### src/rtl/motoro_sixstep_if.sv
// Control inputs and gate-drive outputs of the six-step generator.
interface motoro_sixstep_if #(
  parameter int FREQ_W = 10
);
  logic              m3start;
  logic              m3stop;
  logic              m3dir;
  logic [FREQ_W-1:0] m3freq;
  logic              aHP, bHP, cHP;
  logic              aLN, bLN, cLN;
  logic [2:0]        m3step;
  logic              m3stepPulse;
  logic              m3running;
  logic              m3atSpeed;

  modport master (
    output m3start, m3stop, m3dir, m3freq,
    input  aHP, bHP, cHP, aLN, bLN, cLN,
    input  m3step, m3stepPulse, m3running, m3atSpeed
  );

  modport slave (
    input  m3start, m3stop, m3dir, m3freq,
    output aHP, bHP, cHP, aLN, bLN, cLN,
    output m3step, m3stepPulse, m3running, m3atSpeed
  );
endinterface

### src/rtl/motoro_sixstep_gen.sv
// Six-step three-phase commutation generator with soft-start ramp,
// direction select and per-switch turn-on dead time.
module motoro_sixstep_gen #(
  parameter int FREQ_W     = 10,
  parameter int PRESC      = 500,
  parameter int DEAD       = 25,
  parameter int RAMP_START = 1023,
  parameter int RAMP_STEP  = 8,
  parameter int HP_INV     = 0
) (
  input  logic            clk50mhz,
  input  logic            nReset,
  motoro_sixstep_if.slave io
);
  typedef enum logic [1:0] {IDLE, RAMP, RUN} state_e;

  localparam int PW = (PRESC > 1) ? $clog2(PRESC) : 1;
  localparam int DW = (DEAD > 1) ? $clog2(DEAD) : 1;
  localparam logic [FREQ_W-1:0] RS = FREQ_W'(RAMP_START);
  localparam logic [FREQ_W-1:0] RD = FREQ_W'(RAMP_STEP);
  localparam logic [PW-1:0] PMAX = PW'(PRESC - 1);
  localparam logic [DW-1:0] DMAX = DW'(DEAD - 1);
  localparam logic HPI = (HP_INV != 0);

  state_e            state_q, state_d;
  logic              dir_q, dir_d;
  logic [PW-1:0]     presc_q, presc_d;
  logic [FREQ_W-1:0] cnt_q, cnt_d;
  logic [FREQ_W-1:0] period_q, period_d;
  logic [2:0]        step_q, step_d;
  logic              pulse_q, pulse_d;
  logic              run_q, run_d;
  logic              at_q, at_d;
  logic [5:0]        on_q, on_d;
  logic [5:0][DW-1:0] dt_q, dt_d;

  logic              go;
  logic              tick;
  logic [FREQ_W-1:0] dec;
  logic [2:0]        step_nx;
  logic [5:0]        req;

  always_comb begin
    go   = io.m3start && !io.m3stop && (io.m3freq != '0);
    tick = (presc_q == PMAX);
    dec  = (period_q > RD) ? period_q - RD : FREQ_W'(1);
    if (dir_q)
      step_nx = (step_q == 3'd0) ? 3'd5 : step_q - 3'd1;
    else
      step_nx = (step_q == 3'd5) ? 3'd0 : step_q + 3'd1;

    state_d  = state_q;
    dir_d    = dir_q;
    presc_d  = presc_q;
    cnt_d    = cnt_q;
    period_d = period_q;
    step_d   = step_q;
    pulse_d  = 1'b0;

    unique case (state_q)
      IDLE: begin
        presc_d = '0;
        cnt_d   = '0;
        step_d  = '0;
        if (go) begin
          state_d  = RAMP;
          dir_d    = io.m3dir;
          period_d = (io.m3freq > RS) ? io.m3freq : RS;
        end
      end
      default: begin
        if (!go) begin
          state_d = IDLE;
          presc_d = '0;
          cnt_d   = '0;
          step_d  = '0;
        end else if (tick) begin
          presc_d = '0;
          if (cnt_q == period_q - FREQ_W'(1)) begin
            cnt_d   = '0;
            step_d  = step_nx;
            pulse_d = 1'b1;
            // ramp ends once the target is reached or overtaken
            if (state_q == RUN || io.m3freq >= dec) begin
              state_d  = RUN;
              period_d = io.m3freq;
            end else begin
              period_d = dec;
            end
          end else begin
            cnt_d = cnt_q + FREQ_W'(1);
          end
        end else begin
          presc_d = presc_q + PW'(1);
        end
      end
    endcase

    run_d = (state_d != IDLE);
    at_d  = (state_d == RUN);
  end

  // req = {cLN, bLN, aLN, cHP, bHP, aHP}
  always_comb begin
    req = '0;
    if (state_q != IDLE) begin
      unique case (step_q)
        3'd0:    req = 6'b010_001;
        3'd1:    req = 6'b100_001;
        3'd2:    req = 6'b100_010;
        3'd3:    req = 6'b001_010;
        3'd4:    req = 6'b001_100;
        3'd5:    req = 6'b010_100;
        default: req = '0;
      endcase
    end
  end

  always_comb begin
    for (int i = 0; i < 6; i++) begin
      on_d[i] = 1'b0;
      dt_d[i] = '0;
      if (req[i] && state_d != IDLE) begin
        if (on_q[i] || dt_q[i] == DMAX)
          on_d[i] = 1'b1;
        else
          dt_d[i] = dt_q[i] + DW'(1);
      end
    end
  end

  always_ff @(posedge clk50mhz or negedge nReset) begin
    if (!nReset) begin
      state_q  <= IDLE;
      dir_q    <= 1'b0;
      presc_q  <= '0;
      cnt_q    <= '0;
      period_q <= '0;
      step_q   <= '0;
      pulse_q  <= 1'b0;
      run_q    <= 1'b0;
      at_q     <= 1'b0;
      on_q     <= '0;
      dt_q     <= '0;
    end else begin
      state_q  <= state_d;
      dir_q    <= dir_d;
      presc_q  <= presc_d;
      cnt_q    <= cnt_d;
      period_q <= period_d;
      step_q   <= step_d;
      pulse_q  <= pulse_d;
      run_q    <= run_d;
      at_q     <= at_d;
      on_q     <= on_d;
      dt_q     <= dt_d;
    end
  end

  assign io.aHP         = on_q[0] ^ HPI;
  assign io.bHP         = on_q[1] ^ HPI;
  assign io.cHP         = on_q[2] ^ HPI;
  assign io.aLN         = on_q[3];
  assign io.bLN         = on_q[4];
  assign io.cLN         = on_q[5];
  assign io.m3step      = step_q;
  assign io.m3stepPulse = pulse_q;
  assign io.m3running   = run_q;
  assign io.m3atSpeed   = at_q;
endmodule
### src/flat_wrapper.sv
// flat-port wrapper written by rule: the top's interface ports become plain ports
module motoro_sixstep_gen_flat 
#(
  parameter int FREQ_W     = 10,
  parameter int PRESC      = 500,
  parameter int DEAD       = 25,
  parameter int RAMP_START = 1023,
  parameter int RAMP_STEP  = 8,
  parameter int HP_INV     = 0
)
  (clk50mhz, nReset, io_m3start, io_m3stop, io_m3dir, io_m3freq, io_aHP, io_bHP, io_cHP, io_aLN, io_bLN, io_cLN, io_m3step, io_m3stepPulse, io_m3running, io_m3atSpeed);
  motoro_sixstep_if #(.FREQ_W(FREQ_W)) io_i ();
  input  logic clk50mhz;
  input  logic nReset;
  input wire logic [$bits(io_i.m3start)-1:0] io_m3start;
  input wire logic [$bits(io_i.m3stop)-1:0] io_m3stop;
  input wire logic [$bits(io_i.m3dir)-1:0] io_m3dir;
  input wire logic [$bits(io_i.m3freq)-1:0] io_m3freq;
  output wire logic [$bits(io_i.aHP)-1:0] io_aHP;
  output wire logic [$bits(io_i.bHP)-1:0] io_bHP;
  output wire logic [$bits(io_i.cHP)-1:0] io_cHP;
  output wire logic [$bits(io_i.aLN)-1:0] io_aLN;
  output wire logic [$bits(io_i.bLN)-1:0] io_bLN;
  output wire logic [$bits(io_i.cLN)-1:0] io_cLN;
  output wire logic [$bits(io_i.m3step)-1:0] io_m3step;
  output wire logic [$bits(io_i.m3stepPulse)-1:0] io_m3stepPulse;
  output wire logic [$bits(io_i.m3running)-1:0] io_m3running;
  output wire logic [$bits(io_i.m3atSpeed)-1:0] io_m3atSpeed;
  assign io_i.m3start = io_m3start;
  assign io_i.m3stop = io_m3stop;
  assign io_i.m3dir = io_m3dir;
  assign io_i.m3freq = io_m3freq;
  assign io_aHP = io_i.aHP;
  assign io_bHP = io_i.bHP;
  assign io_cHP = io_i.cHP;
  assign io_aLN = io_i.aLN;
  assign io_bLN = io_i.bLN;
  assign io_cLN = io_i.cLN;
  assign io_m3step = io_i.m3step;
  assign io_m3stepPulse = io_i.m3stepPulse;
  assign io_m3running = io_i.m3running;
  assign io_m3atSpeed = io_i.m3atSpeed;
  motoro_sixstep_gen #(.FREQ_W(FREQ_W), .PRESC(PRESC), .DEAD(DEAD), .RAMP_START(RAMP_START), .RAMP_STEP(RAMP_STEP), .HP_INV(HP_INV)) u_core (.clk50mhz(clk50mhz), .nReset(nReset), .io(io_i));
endmodule
### config.mk
export PLATFORM = asap7
export DESIGN_NAME = motoro_sixstep_gen_flat
export DESIGN_NICKNAME = d
export VERILOG_FILES = /design/src/rtl/motoro_sixstep_if.sv /design/src/rtl/motoro_sixstep_gen.sv /design/src/flat_wrapper.sv
export SDC_FILE = /design/constraint.sdc
export NUM_CORES = 1
export LEC_CHECK = 0
export ABC_AREA = 0
export BUFFER_PORTS_ARGS = -buffer_cell BUFx2_ASAP7_75t_R
export CAP_MARGIN = 20
export CORE_UTILIZATION = 40
export CORNER = BC
export DETAILED_ROUTE_END_ITERATION = 10
export PLACE_DENSITY = 0.58
export SLEW_MARGIN = 20
export SYNTH_ARGS = -nofsm -noshare
export SYNTH_HDL_FRONTEND = slang
export SYNTH_SLANG_ARGS = --single-unit
### constraint.sdc
# times in ps, capacitances in fF
create_clock -name clk50mhz -period 335 [get_ports clk50mhz]
set_clock_uncertainty 20 [all_clocks]
set_input_delay 16.75 -clock clk50mhz [delete_from_list [all_inputs] [get_ports clk50mhz]]
set_output_delay 16.75 -clock clk50mhz [all_outputs]
set_load 1 [all_outputs]
Word level (Yosys, flattened, before mapping)
Index checks and enable logic that the tools add are counted.
{"block": "totals", "elab_cells": 130, "regBits": 74, "input_bits": 15}
{"block": "op_classes", "mux": 57, "order_cmp": 2, "addsub": 12, "n_reduce_logical": 26, "n_eq_ne": 17}
{"op": "10-bit two-way mux", "count": 11}
{"op": "5-bit two-way mux", "count": 12}
{"op": "6-bit one-hot mux with 6 select lines", "count": 1}
{"op": "5-bit by 1-bit adder with 5-bit output, second input constant", "count": 6}
{"op": "5-bit == test, second input constant", "count": 6}
{"op": "9-bit two-way mux", "count": 3}
{"op": "3-bit two-way mux", "count": 7}
{"op": "1-bit two-way mux", "count": 16}
{"op": "2-bit two-way mux", "count": 6}
{"op": "10-bit by 1-bit adder with 10-bit output, second input constant", "count": 1}
{"op": "10-bit == test", "count": 1}
{"op": "10-bit greater-or-equal comparator", "count": 1}
{"op": "10-bit by 4-bit > comparator with 1-bit output, second input constant", "count": 1}
{"op": "10-bit nonzero test", "count": 1}
{"op": "10-bit by 1-bit subtractor with 10-bit output, second input constant", "count": 1}
{"op": "10-bit by 4-bit subtractor with 10-bit output, second input constant", "count": 1}
{"op": "9-bit by 1-bit adder with 9-bit output, second input constant", "count": 1}
{"op": "9-bit == test, second input constant", "count": 1}
{"op": "1-bit logical AND", "count": 8}
{"op": "2-bit nonzero test", "count": 4}
{"op": "1-bit logical OR", "count": 7}
{"op": "3-bit by 2-bit == test with 1-bit output, second input constant", "count": 2}
{"op": "3-bit == test, second input constant", "count": 2}
{"op": "6-bit two-way mux", "count": 1}
{"op": "10 further kinds", "count": 13}

Longest topological paths before layout
Gate-level depths: netlist of the first run.
{"block": "depth", "depth_word": 12, "ltp_mapped": 12}

Worst setup path before layout of the first run
No wires, ideal clock.
{"block": "synth_path", "kind": "flip-flop to flip-flop", "start": "reg u_core.presc_q[5]", "end": "reg u_core.cnt_q[9]", "t_required_ps": 300.4, "t_arrival_ps": 263.7, "setup_time_ps": 14.6, "stages_incl_launch_ff": 9, "path_slack_ps": 36.7, "path_cell_list": "DFFASRHQNx1 > OR4x1 > OR4x1 > AND4x1 > OR5x1 > OR4x1 > OR3x1 > XOR2x2 > AND2x4"}
{"block": "synth_between", "elab_chain_cells": 2}
{"element": "from (decl)", "line_no": "motoro_sixstep_gen.sv:27", "text": "logic [PW-1:0] presc_q, presc_d;"}
{"element": "from (signal assigned)", "line_no": "motoro_sixstep_gen.sv:148", "text": "presc_q <= presc_d;"}
{"element": "9-bit == test", "line_no": "motoro_sixstep_gen.sv:45", "text": "tick = (presc_q == PMAX);"}
{"element": "3-bit != test (no line)"}
{"element": "to (signal assigned)", "line_no": "motoro_sixstep_gen.sv:149", "text": "cnt_q <= cnt_d;"}
{"element": "to (decl)", "line_no": "motoro_sixstep_gen.sv:28", "text": "logic [FREQ_W-1:0] cnt_q, cnt_d;"}
No other way between the ends.
A chain may end at the register's enable or synchronous reset.

Worst setup path after layout of the first run
{"block": "layout_path", "start": "reg u_core.period_q[5]", "end": "reg u_core.period_q[7]"}
{"block": "layout_between", "elab_chain_cells": 9, "elab_cells_between_ends": 14}
{"element": "from (decl)", "line_no": "motoro_sixstep_gen.sv:29", "text": "logic [FREQ_W-1:0] period_q, period_d;"}
{"element": "from (signal assigned)", "line_no": "motoro_sixstep_gen.sv:150", "text": "period_q <= period_d;"}
{"element": "10-bit by 4-bit subtractor with 10-bit output or 10-bit by 4-bit > comparator with 1-bit output (tied branches)", "line_no": "motoro_sixstep_gen.sv:46", "text": "dec = (period_q > RD) ? period_q - RD : FREQ_W'(1);"}
{"element": "10-bit two-way mux", "line_no": "motoro_sixstep_gen.sv:46"}
{"element": "10-bit greater-or-equal comparator", "line_no": "motoro_sixstep_gen.sv:84", "text": "if (state_q == RUN || io.m3freq >= dec) begin"}
{"element": "1-bit logical OR", "line_no": "motoro_sixstep_gen.sv:84"}
{"element": "10-bit two-way mux", "line_no": "motoro_sixstep_gen.sv:84"}
{"element": "10-bit two-way mux", "line_no": "motoro_sixstep_gen.sv:79", "text": "if (cnt_q == period_q - FREQ_W'(1)) begin"}
{"element": "10-bit two-way mux", "line_no": "motoro_sixstep_gen.sv:77", "text": "end else if (tick) begin"}
{"element": "10-bit two-way mux", "line_no": "motoro_sixstep_gen.sv:72", "text": "if (!go) begin"}
{"element": "10-bit two-way mux", "line_no": "motoro_sixstep_gen.sv:60", "text": "unique case (state_q)"}
Several ways; a longest one is shown, not always the timed one. The select of a mux whose other input is x is not followed.

==> summary.txt, run 1 <==
STA
  • Tmin final: 329 ps
  • Fin. max-slew vios: 0
  • Final worst path period share: 98.3%
  • Relative slew slack: 53.1%
  • Maximum clock rate: 3.04 GHz
  • Setup_tns: 0 ps
  • Hold WS: -0.166 ps
  • Worst-Margin Slew: 150 ps
  • Endpoints failing setup: 0
  • Final WS setup: 5.83 ps
  • Final Hold Viols: 2

Setup path
  • CP top delay family: simple AND/OR/NAND/NOR gates
  • Crit-path cells: AND4x2 > AND3x2 > OA21x2 > AOI211x1 > AO21x1 > NOR3x2 > OAI21x1 > BUFx2 > AOI22x1 > BUFx2
  • CP endpoint kind: flop
  • Worst setup SP type: flop
  • Worst Path Required: 351 ps
  • CP most frequent cell: BUFx2
  • CP max-delay cell: DFFASRHQNx1
  • Setup CP Type: reg2reg
  • CP max FO: 12
  • Crit path buf inv count: 2
  • CP arrival: 346 ps
  • CP peak stage delay: 58 ps

Placement
  • Gpl congestion: 0.550
  • Place WS: 13.9 ps
  • Hpwl dp: 943 um
  • Buffers on Ports: 26

GRT
  • First-pass GRT wire length: 2.11 mm
  • Total grt overflow: 0
  • Largest net degree at the start of global routing: 44
  • GRT Total Usage: 7.13%
  • Vias in the first global route: 4466

Synthesis
  • Synth Instances: 471
  • Top FF cell, synth: DFFASRHQNx1
  • Cell variety after synth: 44
  • Yosys warning total: 1
  • Cell area after synthesis: 68.3 sq um
  • Avg Inst Size Synth: 0.145 sq um
  • Post-synthesis async set-or-reset flop share: 100%
  • Sequential element share of the synthesized area: 41.1%
  • Yosys reg bits: 74

Route
  • Detailed Route WL: 1.28 mm
  • Routed vias/inst: 6.68
  • DRT iter0 DRCs: 118
  • Total number of vias: 4762
  • DRC errors left: 0
  • TritonRoute pass-1 iters: 3
  • Detail Route Antenna Nets: 0
  • WL/cell: 1.79 um

Power and ir drop
  • VDD IR-drop max: 2170 uV
  • PD cells: 6100 mW/mm^2
  • Static leakage: 0.0428 uW

Cells and area
  • Share of cells above drive strength 1: 35.7%
  • Number of fill cells: 885
  • Synthesis-to-layout area growth: 16.7%
  • Commonest cells after routing, fill and taps aside: DFFASRHQNx1, TIEHIx1, BUFx2
  • Nets@finish: 628
  • N_diodes: 0
  • Final Core Density: 47.2%

Run status
  • Status: finished with violations
  • Failing checks: hold timing

Clock tree
  • Root buf cell: BUFx4
  • PostCTS Resize Cnt: 0
  • CTS tree: done
  • H-Tree Depth: 3
  • CTS buffer count: 9
  • Clk slew on worst S/H paths: 18 ps
  • CTS Buffer Depth: 2
  • Clk sinks: 74
  • Clk Latency, worst-skew pair: 48 ps

Floorplanning
  • Core area: 169 sq um
  • Row count: 48
  • # IOs: 27
  • Starting Density: 40.5%
  • Width of the die: 15.1 um
  • DIE HEIGHT: 15.1 um
  • Die area: 227 sq um

Hold path
  • Worst hold-check path type: in2async

Job
  • Max Cap Viol: 0
-- per-stage QoR --
step / cells / hold slack [ps] / total power [uW] / cell area, sq um
2_1_floorplan: 544 / -20.2 / 235 / 71.5
3_3_place_gp: 659 / 13.0 / 249 / 75.1
3_5_place_dp: 659 / 13.2 / 249 / 75.1
4_1_cts: 711 / 0.688 / 491 / 79.5
5_1_grt: 713 / 0.0763 / 505 / 79.7
6_report: 713 / -0.166 / 486 / 79.7
-- area by class of cell --
type / count / area, sq um / area share (%)
multi-input combinational: 331 / 35.9 / 45.0
clock buffer: 12 / 1.50 / 1.88
tie: 74 / 3.24 / 4.06
sequential: 74 / 28.1 / 35.2
tap: 96 / 2.80 / 3.51
inverter: 43 / 1.90 / 2.38
timing repair buffer: 80 / 6.08 / 7.63
clock inverter: 3 / 0.248 / 0.311
-- where the power goes --
| part | internal [uW] | total [uW] | switching, uW | leakage (uW) |
|---|---|---|---|---|
| Clock | 116 | 234 | 118 | 0.00140 |
| Sequential | 198 | 201 | 2.98 | 0.00770 |
| Combinational | 20.8 | 51.7 | 30.8 | 0.0337 |
| Total | 335 | 486 | 151 | 0.0428 |
-- cell families (layout without fill, tap and decap cells) --
family                   count (synthesis)  in the layout  synth area share, %
XOR/XNOR                                34             34                 8.01
AND/OR/NAND/NOR                        201            201                 27.9
buffers and inverters                   65            138                 6.34
adder cells (fa/ha/maj)                  2              2                0.384
flip-flops                              74             74                 41.1
AO/OA/AOI/OAI                           94             94                 16.2
other                                    1             74               0.0640
-- sequential cells by signal, summed over array words and instances, names as in the netlist --
signal / flops
u_core.state_q: 2
u_core.on_q: 6
u_core.io.m3step: 3
u_core.dt_q: 30
u_core.presc_q: 9
u_core.dir_q: 1
u_core.period_q: 10
u_core.io.m3atSpeed: 1
u_core.io.m3running: 1
u_core.io.m3stepPulse: 1
u_core.cnt_q: 10
-- final timing paths --
kind / start / end / slack [ps] / cells past startpoint
max reg2reg: u_core.period_q[5] / u_core.period_q[7] / 6 / 10
min in group clk50mhz: io_m3freq[9] / u_core.period_q[9] / 3 / 6
min reg2reg: u_core.on_q[3] / u_core.on_q[3] / 22 / 1
max in group asynchronous: nReset / u_core.cnt_q[8] / 235 / 5
max: u_core.period_q[5] / u_core.period_q[7] / 6 / 10
min: nReset / u_core.io.m3step[0] / -0.2 / 5
-- worst reg2reg max path: stages, from the launching register on --
cell         delay, ps
DFFASRHQNx1         58
AND4x2              38
AND3x2              39
OA21x2              28
AOI211x1            10
AO21x1              41
NOR3x2              32
OAI21x1             12
BUFx2               16
AOI22x1             10
BUFx2               15
-- cell usage after synthesis (2+ instances only) --
library cell / instances / area share [%]
DFFASRHQNx1: 74 / 41
INVx1: 42 / 2.7
AND3x1: 38 / 4.9
AND2x2: 34 / 4.4
NAND2x1: 31 / 4.0
OA21x2: 20 / 3.0
OAI21x1: 20 / 3.4
OR3x1: 20 / 2.6
XOR2x2: 20 / 4.7
AO21x1: 18 / 2.3
AND4x1: 17 / 2.5
OR2x2: 17 / 2.2
OR4x1: 14 / 2.1
XNOR2x2: 13 / 3.1
BUFx6f: 10 / 2.1
NOR2x1: 10 / 1.3
AOI21x1: 7 / 1.2
AOI22x1: 7 / 1.5
BUFx2: 7 / 0.75
AND5x1: 6 / 1.0
OA211x2: 6 / 1.0
BUFx3: 4 / 0.51
AND2x4: 3 / 0.64
AO22x1: 3 / 0.58
AOI211x1: 3 / 0.77
NAND3x1: 3 / 0.70
OAI22x1: 3 / 0.64
AND4x2: 2 / 0.34
MAJx2: 2 / 0.38
OA31x2: 2 / 0.64
OR5x1: 2 / 0.34
-- routing by layer --
metal	vias up	GRT usage (%)	wire length [um]
M6	0	0	0
M3	192	14.7	664
M5	0	1.87	25
M7	-	0	0
M2	2704	16.4	507
M4	26	1.69	80
M1	1840	-	-
-- repair_timing --
item / 4_1_cts / 5_1_grt
setup endpoints to repair: 0 / 1
hold buffers: 37 / 0
setup buffers: 0 / 2
hold endpoints to repair: 56 / 0
(Power assumes the default switching activity.)
==> run 2, diff against run 1 <==
- MAX_ROUTING_LAYER: unset -> M5
- PLACE_DENSITY: 0.58 -> unset
- PLACE_DENSITY_LB_ADDON: unset -> 0.25
==> summary.txt, run 2 (synthesis results as in run 1) <==
STA
  • Final worst path period share: 95.3%
  • Final WS setup: 15.6 ps
  • Worst-Margin Slew: 98.9 ps
  • Maximum clock rate: 3.13 GHz
  • Endpoints failing setup: 0
  • Tmin final: 319 ps
  • Relative slew slack: 69.1%
  • Unrepaired setup endpoints after global routing: false
  • Fin. max-slew vios: 0
  • Final Hold Viols: 0
  • Setup_tns: 0 ps

Route
  • Detailed Route WL: 1.23 mm
  • Routed vias/inst: 6.60
  • DRC errors left: 0
  • TritonRoute pass-1 iters: 4
  • WL/cell: 1.73 um
  • Detail Route Antenna Nets: 0
  • M2 wire length: 484 um
  • Total number of vias: 4696
  • M3 WL post-DR: 636 um
  • DRT iter0 DRCs: 95
  • M4 wire length: 93 um

Clock tree
  • Clk slew on worst S/H paths: 19 ps
  • CTS tree: done
  • CTS buffer count: 9
  • Root buf cell: BUFx4
  • CTS Buffer Depth: 2
  • PostCTS Resize Cnt: 0
  • Clk Latency, worst-skew pair: 49 ps
  • H-Tree Depth: 3
  • Clk sinks: 74

Run status
  • Status: complete, no violations

Cells and area
  • FF+latch area: 28.1 sq um
  • Nets@finish: 626
  • Number of fill cells: 842
  • Commonest cells after routing, fill and taps aside: DFFASRHQNx1, TIEHIx1, BUFx2
  • Synthesis-to-layout area growth: 17.0%
  • N_diodes: 0
  • Top flop regs: u_core.dt_q x30, u_core.cnt_q x10, u_core.period_q x10
  • Top reg by flops: u_core.dt_q
  • Final Core Density: 47.4%
  • Share of cells above drive strength 1: 35.6%
  • Multi-input gate area: 35.9 sq um
  • Number of flip-flops in the largest register: 30
  • Final non-filler cell total: 712

Setup path
  • Worst setup SP type: flop
  • Worst Path Required: 351 ps
  • CP arrival: 335 ps
  • CP max FO: 12
  • CP Launch Point: u_core.period_q[4]
  • CP endpoint kind: flop
  • Setup CP Type: reg2reg
  • Crit-path cells: AND4x2 > AND3x2 > OA21x2 > OA211x2 > OA211x2 > NOR3x2 > OA21x2 > AOI22x1 > BUFx2
  • CP max-delay cell: DFFASRHQNx1
  • CP peak stage delay: 57 ps
  • Worst r2r src: u_core.period_q[4]

Placement
  • Place WS: 21.3 ps
  • Placed cells: 659
  • Gpl congestion: 0.597
  • Buffers on Ports: 26
  • Hpwl dp: 906 um

Floorplanning
  • Width of the die: 15.1 um
  • Core area: 169 sq um
  • DIE HEIGHT: 15.1 um
  • Starting Density: 40.5%
  • # IOs: 27
  • Row count: 48
  • Die area: 227 sq um

GRT
  • Vias in the first global route: 4369
  • First-pass GRT wire length: 2.04 mm
  • Largest net degree at the start of global routing: 75
  • GRT Total Usage: 8.88%
  • Total grt overflow: 0

Power and ir drop
  • Static leakage: 0.0428 uW
  • PD cells: 6010 mW/mm^2
  • Final total power: 480 uW
  • VDD IR-drop max: 2000 uV

Hold path
  • Worst hold-check path type: in2reg
  • Hold path startpoint: io_m3stop

Job
  • Max Cap Viol: 0
-- run 2: changes by cell type in the layout (fill, tap and decap cells not counted) --
cell,delta
INVx5,+2
INVx3,-1
CKINVDCx5p33,+1
BUFx8,-1
INVx4,+1
BUFx12,-1
BUFx2,-1
BUFx16f,+1
BUFx3,-2
-- run 2: critical path: cells and delay by family, from the launching register on --
family	cells	cell delay (ps)
AO/OA/AOI/OAI	5	108
buffers and inverters	1	15
flip-flops	1	57
AND/OR/NAND/NOR	3	103
-- run 2: worst paths after layout --
check | endpoint | slack (ps) | cells after the start
min reg2reg | u_core.on_q[3] | 22 | 1
min | u_core.state_q[0] | 4 | 6
max in group asynchronous | u_core.period_q[7] | 218 | 7
max reg2reg | u_core.period_q[9] | 16 | 9
min in group asynchronous | u_core.dt_q[14] | 9 | 6
max | u_core.period_q[9] | 16 | 9
-- run 2: area by class of cell --
cell class / count / area share (%)
well taps: 96 / 3.50
flip-flops and latches: 74 / 35.1
multi-input cells: 331 / 44.9
clock buffers: 10 / 1.37
repair buffers: 78 / 7.70
clock inverters: 6 / 0.986
inverters: 43 / 2.37
tie cells: 74 / 4.05
-- run 2: what timing repair did --
action,CTS,global route
setup buffers,0,0
hold endpoints to repair,87,36
hold buffers,33,3
-- run 2: where the power goes --
group / switching, uW / internal [uW]
Clock: 136 / 91.1
Combinational: 30.8 / 21.8
Sequential: 2.99 / 198
Total: 170 / 310
-- run 2: layer usage --
| metal | up-vias | GRT usage, % | part of all wire, % |
|---|---|---|---|
| M6 | 0 | - | 0 |
| M5 | 0 | 1.45 | 1.5 |
| M4 | 19 | 2.07 | 7.5 |
| M2 | 2644 | 15.5 | 39 |
| M7 | - | - | 0 |
| M3 | 197 | 14.1 | 52 |
| M1 | 1836 | - | - |
-- run 2: through the flow --
step | instance area [sq um] | hold WS, ps
after floorplan | 71.5 | -20.2
after global placement | 75.1 | 12.9
after detailed placement | 75.1 | 12.7
after CTS | 79.3 | 0.697
after global routing | 79.9 | 1.11
final | 79.9 | 3.72
==> run 3, diff against run 2 <==
- clock period: 335 -> 270 ps (I/O delays scaled with it)
==> summary.txt, run 3 (synthesis results as in run 1) <==
STA
  • Setup_tns: -335 ps
  • Final Hold Viols: 0
  • Fin. max-slew vios: 0
  • Endpoints failing setup: 26
  • Worst-Margin Slew: 115 ps
  • Tmin final: 294 ps
  • Unrepaired setup endpoints after global routing: true
  • Final WS setup: -24.3 ps
  • Final worst path period share: 109%
  • Maximum clock rate: 3.40 GHz
  • Relative slew slack: 64.0%

Power and ir drop
  • Switching share of total power: 29.4%
  • Final total power: 612 uW
  • Static leakage: 0.0516 uW
  • Clock power share: 48.1%
  • PD cells: 7150 mW/mm^2
  • Gate power share: 11.2%
  • VDD IR-drop max: 2930 uV
  • Sequential power share: 40.7%
  • Switching Power: 180 uW
  • Pint: 432 uW

Setup path
  • Setup CP Type: reg2reg
  • CP endpoint kind: flop
  • Reg-to-reg slack, setup: -24 ps
  • Terminus of the critical flop-to-flop path: u_core.period_q[9]
  • Worst r2r src: u_core.period_q[3]
  • CP Launch Point: u_core.period_q[3]
  • Worst Path Required: 283 ps
  • Worst setup SP type: flop
  • Worst Reg2Reg Path Length in Cells: 10
  • Setup crit end: u_core.period_q[9]
  • CP arrival: 307 ps
  • CP max FO: 6

Clock tree
  • CTS buffer count: 9
  • H-Tree Depth: 3
  • CTS tree: done
  • CTS Buffer Depth: 2
  • Clk sinks: 74
  • Root buf cell: BUFx4
  • Clk slew on worst S/H paths: 17 ps
  • Clk Latency, worst-skew pair: 46 ps

Run status
  • Failing checks: setup timing
  • Status: finished with violations

Cells and area
  • Synthesis-to-layout area growth: 25.4%
  • Share of cells above drive strength 1: 41.5%
  • Final non-filler cell total: 771
  • Number of flip-flops in the largest register: 30
  • Top flop regs: u_core.dt_q x30, u_core.cnt_q x10, u_core.period_q x10
  • Top reg by flops: u_core.dt_q
  • Nets@finish: 686
  • Commonest cells after routing, fill and taps aside: BUFx3, DFFASRHQNx1, TIEHIx1
  • N_diodes: 0

Floorplanning
  • # IOs: 27
  • Die area: 227 sq um
  • DIE HEIGHT: 15.1 um
  • Starting Density: 40.5%
  • Width of the die: 15.1 um
  • Core area: 169 sq um
  • Row count: 48

Route
  • WL/cell: 1.70 um
  • Top Layer Used: M5
  • DRT iter0 DRCs: 118
  • TritonRoute pass-1 iters: 4
  • M3 WL post-DR: 704 um
  • M4 wire length: 68 um
  • Detailed Route WL: 1.31 mm
  • Detail Route Antenna Nets: 0
  • M2 wire length: 512 um
  • DRC errors left: 0
  • Routed vias/inst: 6.29
  • Total number of vias: 4848

GRT
  • GRT Total Usage: 9.64%
  • Vias in the first global route: 4736
  • Total grt overflow: 0
  • Largest net degree at the start of global routing: 42
  • First-pass GRT wire length: 2.22 mm

Placement
  • Place WS: -23.3 ps
  • Gpl congestion: 0.603
  • Placed cells: 720
  • Buffers on Ports: 26
  • Hpwl dp: 1.01 mm

Hold path
  • Worst hold-check path type: in2reg

Job
  • Max Cap Viol: 0
==> run 3: final cells by class <==
class / instances / area [sq um]
Clock buffer: 14 / 1.71
Clock inverter: 1 / 0.0729
Fill cell: 859 / 83.0
Inverter: 43 / 1.92
Multi-Input combinational cell: 332 / 36.2
Sequential cell: 74 / 28.1
Tap cell: 96 / 2.80
Tie cell: 74 / 3.24
Timing Repair Buffer: 137 / 11.6
==> run 3: metrics by stage <==
step	cell area, sq um	hold WS, ps	utilization (%)
global placement	81.0	8.54	48.0
detailed placement	81.0	8.40	48.0
CTS	85.3	0.129	50.6
global route	85.6	0.904	50.8
finish	85.6	0.715	50.8
floorplan	71.7	-23.4	-
==> run 3: critical path, cell delays in order, from the launching register on <==
cell and delay (ps):
DFFASRHQNx1 58, BUFx3 24, XOR2x2 25, OA21x2 15
OA21x2 16, OR4x1 25, OA211x2 31, BUFx6f 17
OR4x1 24, OA21x2 14, AOI22x1 10
==> run 3: per-layer routing <==
metal	track usage (%)	up-vias
M7	-	-
M6	-	0
M5	1.58	0
M4	1.71	18
M3	15.9	185
M2	16.6	2690
M1	-	1955
==> run 3: how the worst min path moves through the flow <==
stage	startpoint	to	slack, ps	cells past startpoint
final	io_m3freq[9]	u_core.period_q[9]	0.7	6
after global routing	io_m3freq[1]	u_core.period_q[1]	0.9	5
after CTS	io_m3freq[9]	u_core.period_q[9]	0.1	6
after detailed placement	io_m3dir	u_core.dir_q	8	2
after global placement	io_m3dir	u_core.dir_q	9	2
after floorplan	nReset	u_core.cnt_q[0]	-23	0
==> run 3: power by group through the flow <==
stage	Sequential (uW)	Combinational (uW)	Clock, uW
after floorplan	256	35.1	0
after global placement	256	57.5	0
after detailed placement	256	57.7	0
after CTS	249	68.1	297
after global routing	249	72.5	312
final	249	68.3	295
==> run 3: timing repair <==
| item | CTS | global route |
|---|---|---|
| endpoints found under the hold margin | 47 | 0 |
| endpoints found under the setup margin | 26 | 26 |
| pin swaps | 3 | 3 |
| hold buffers | 29 | 0 |
| gates resized for setup | 5 | 0 |
| setup buffers | 2 | 4 |
| gates cloned | 1 | 0 |
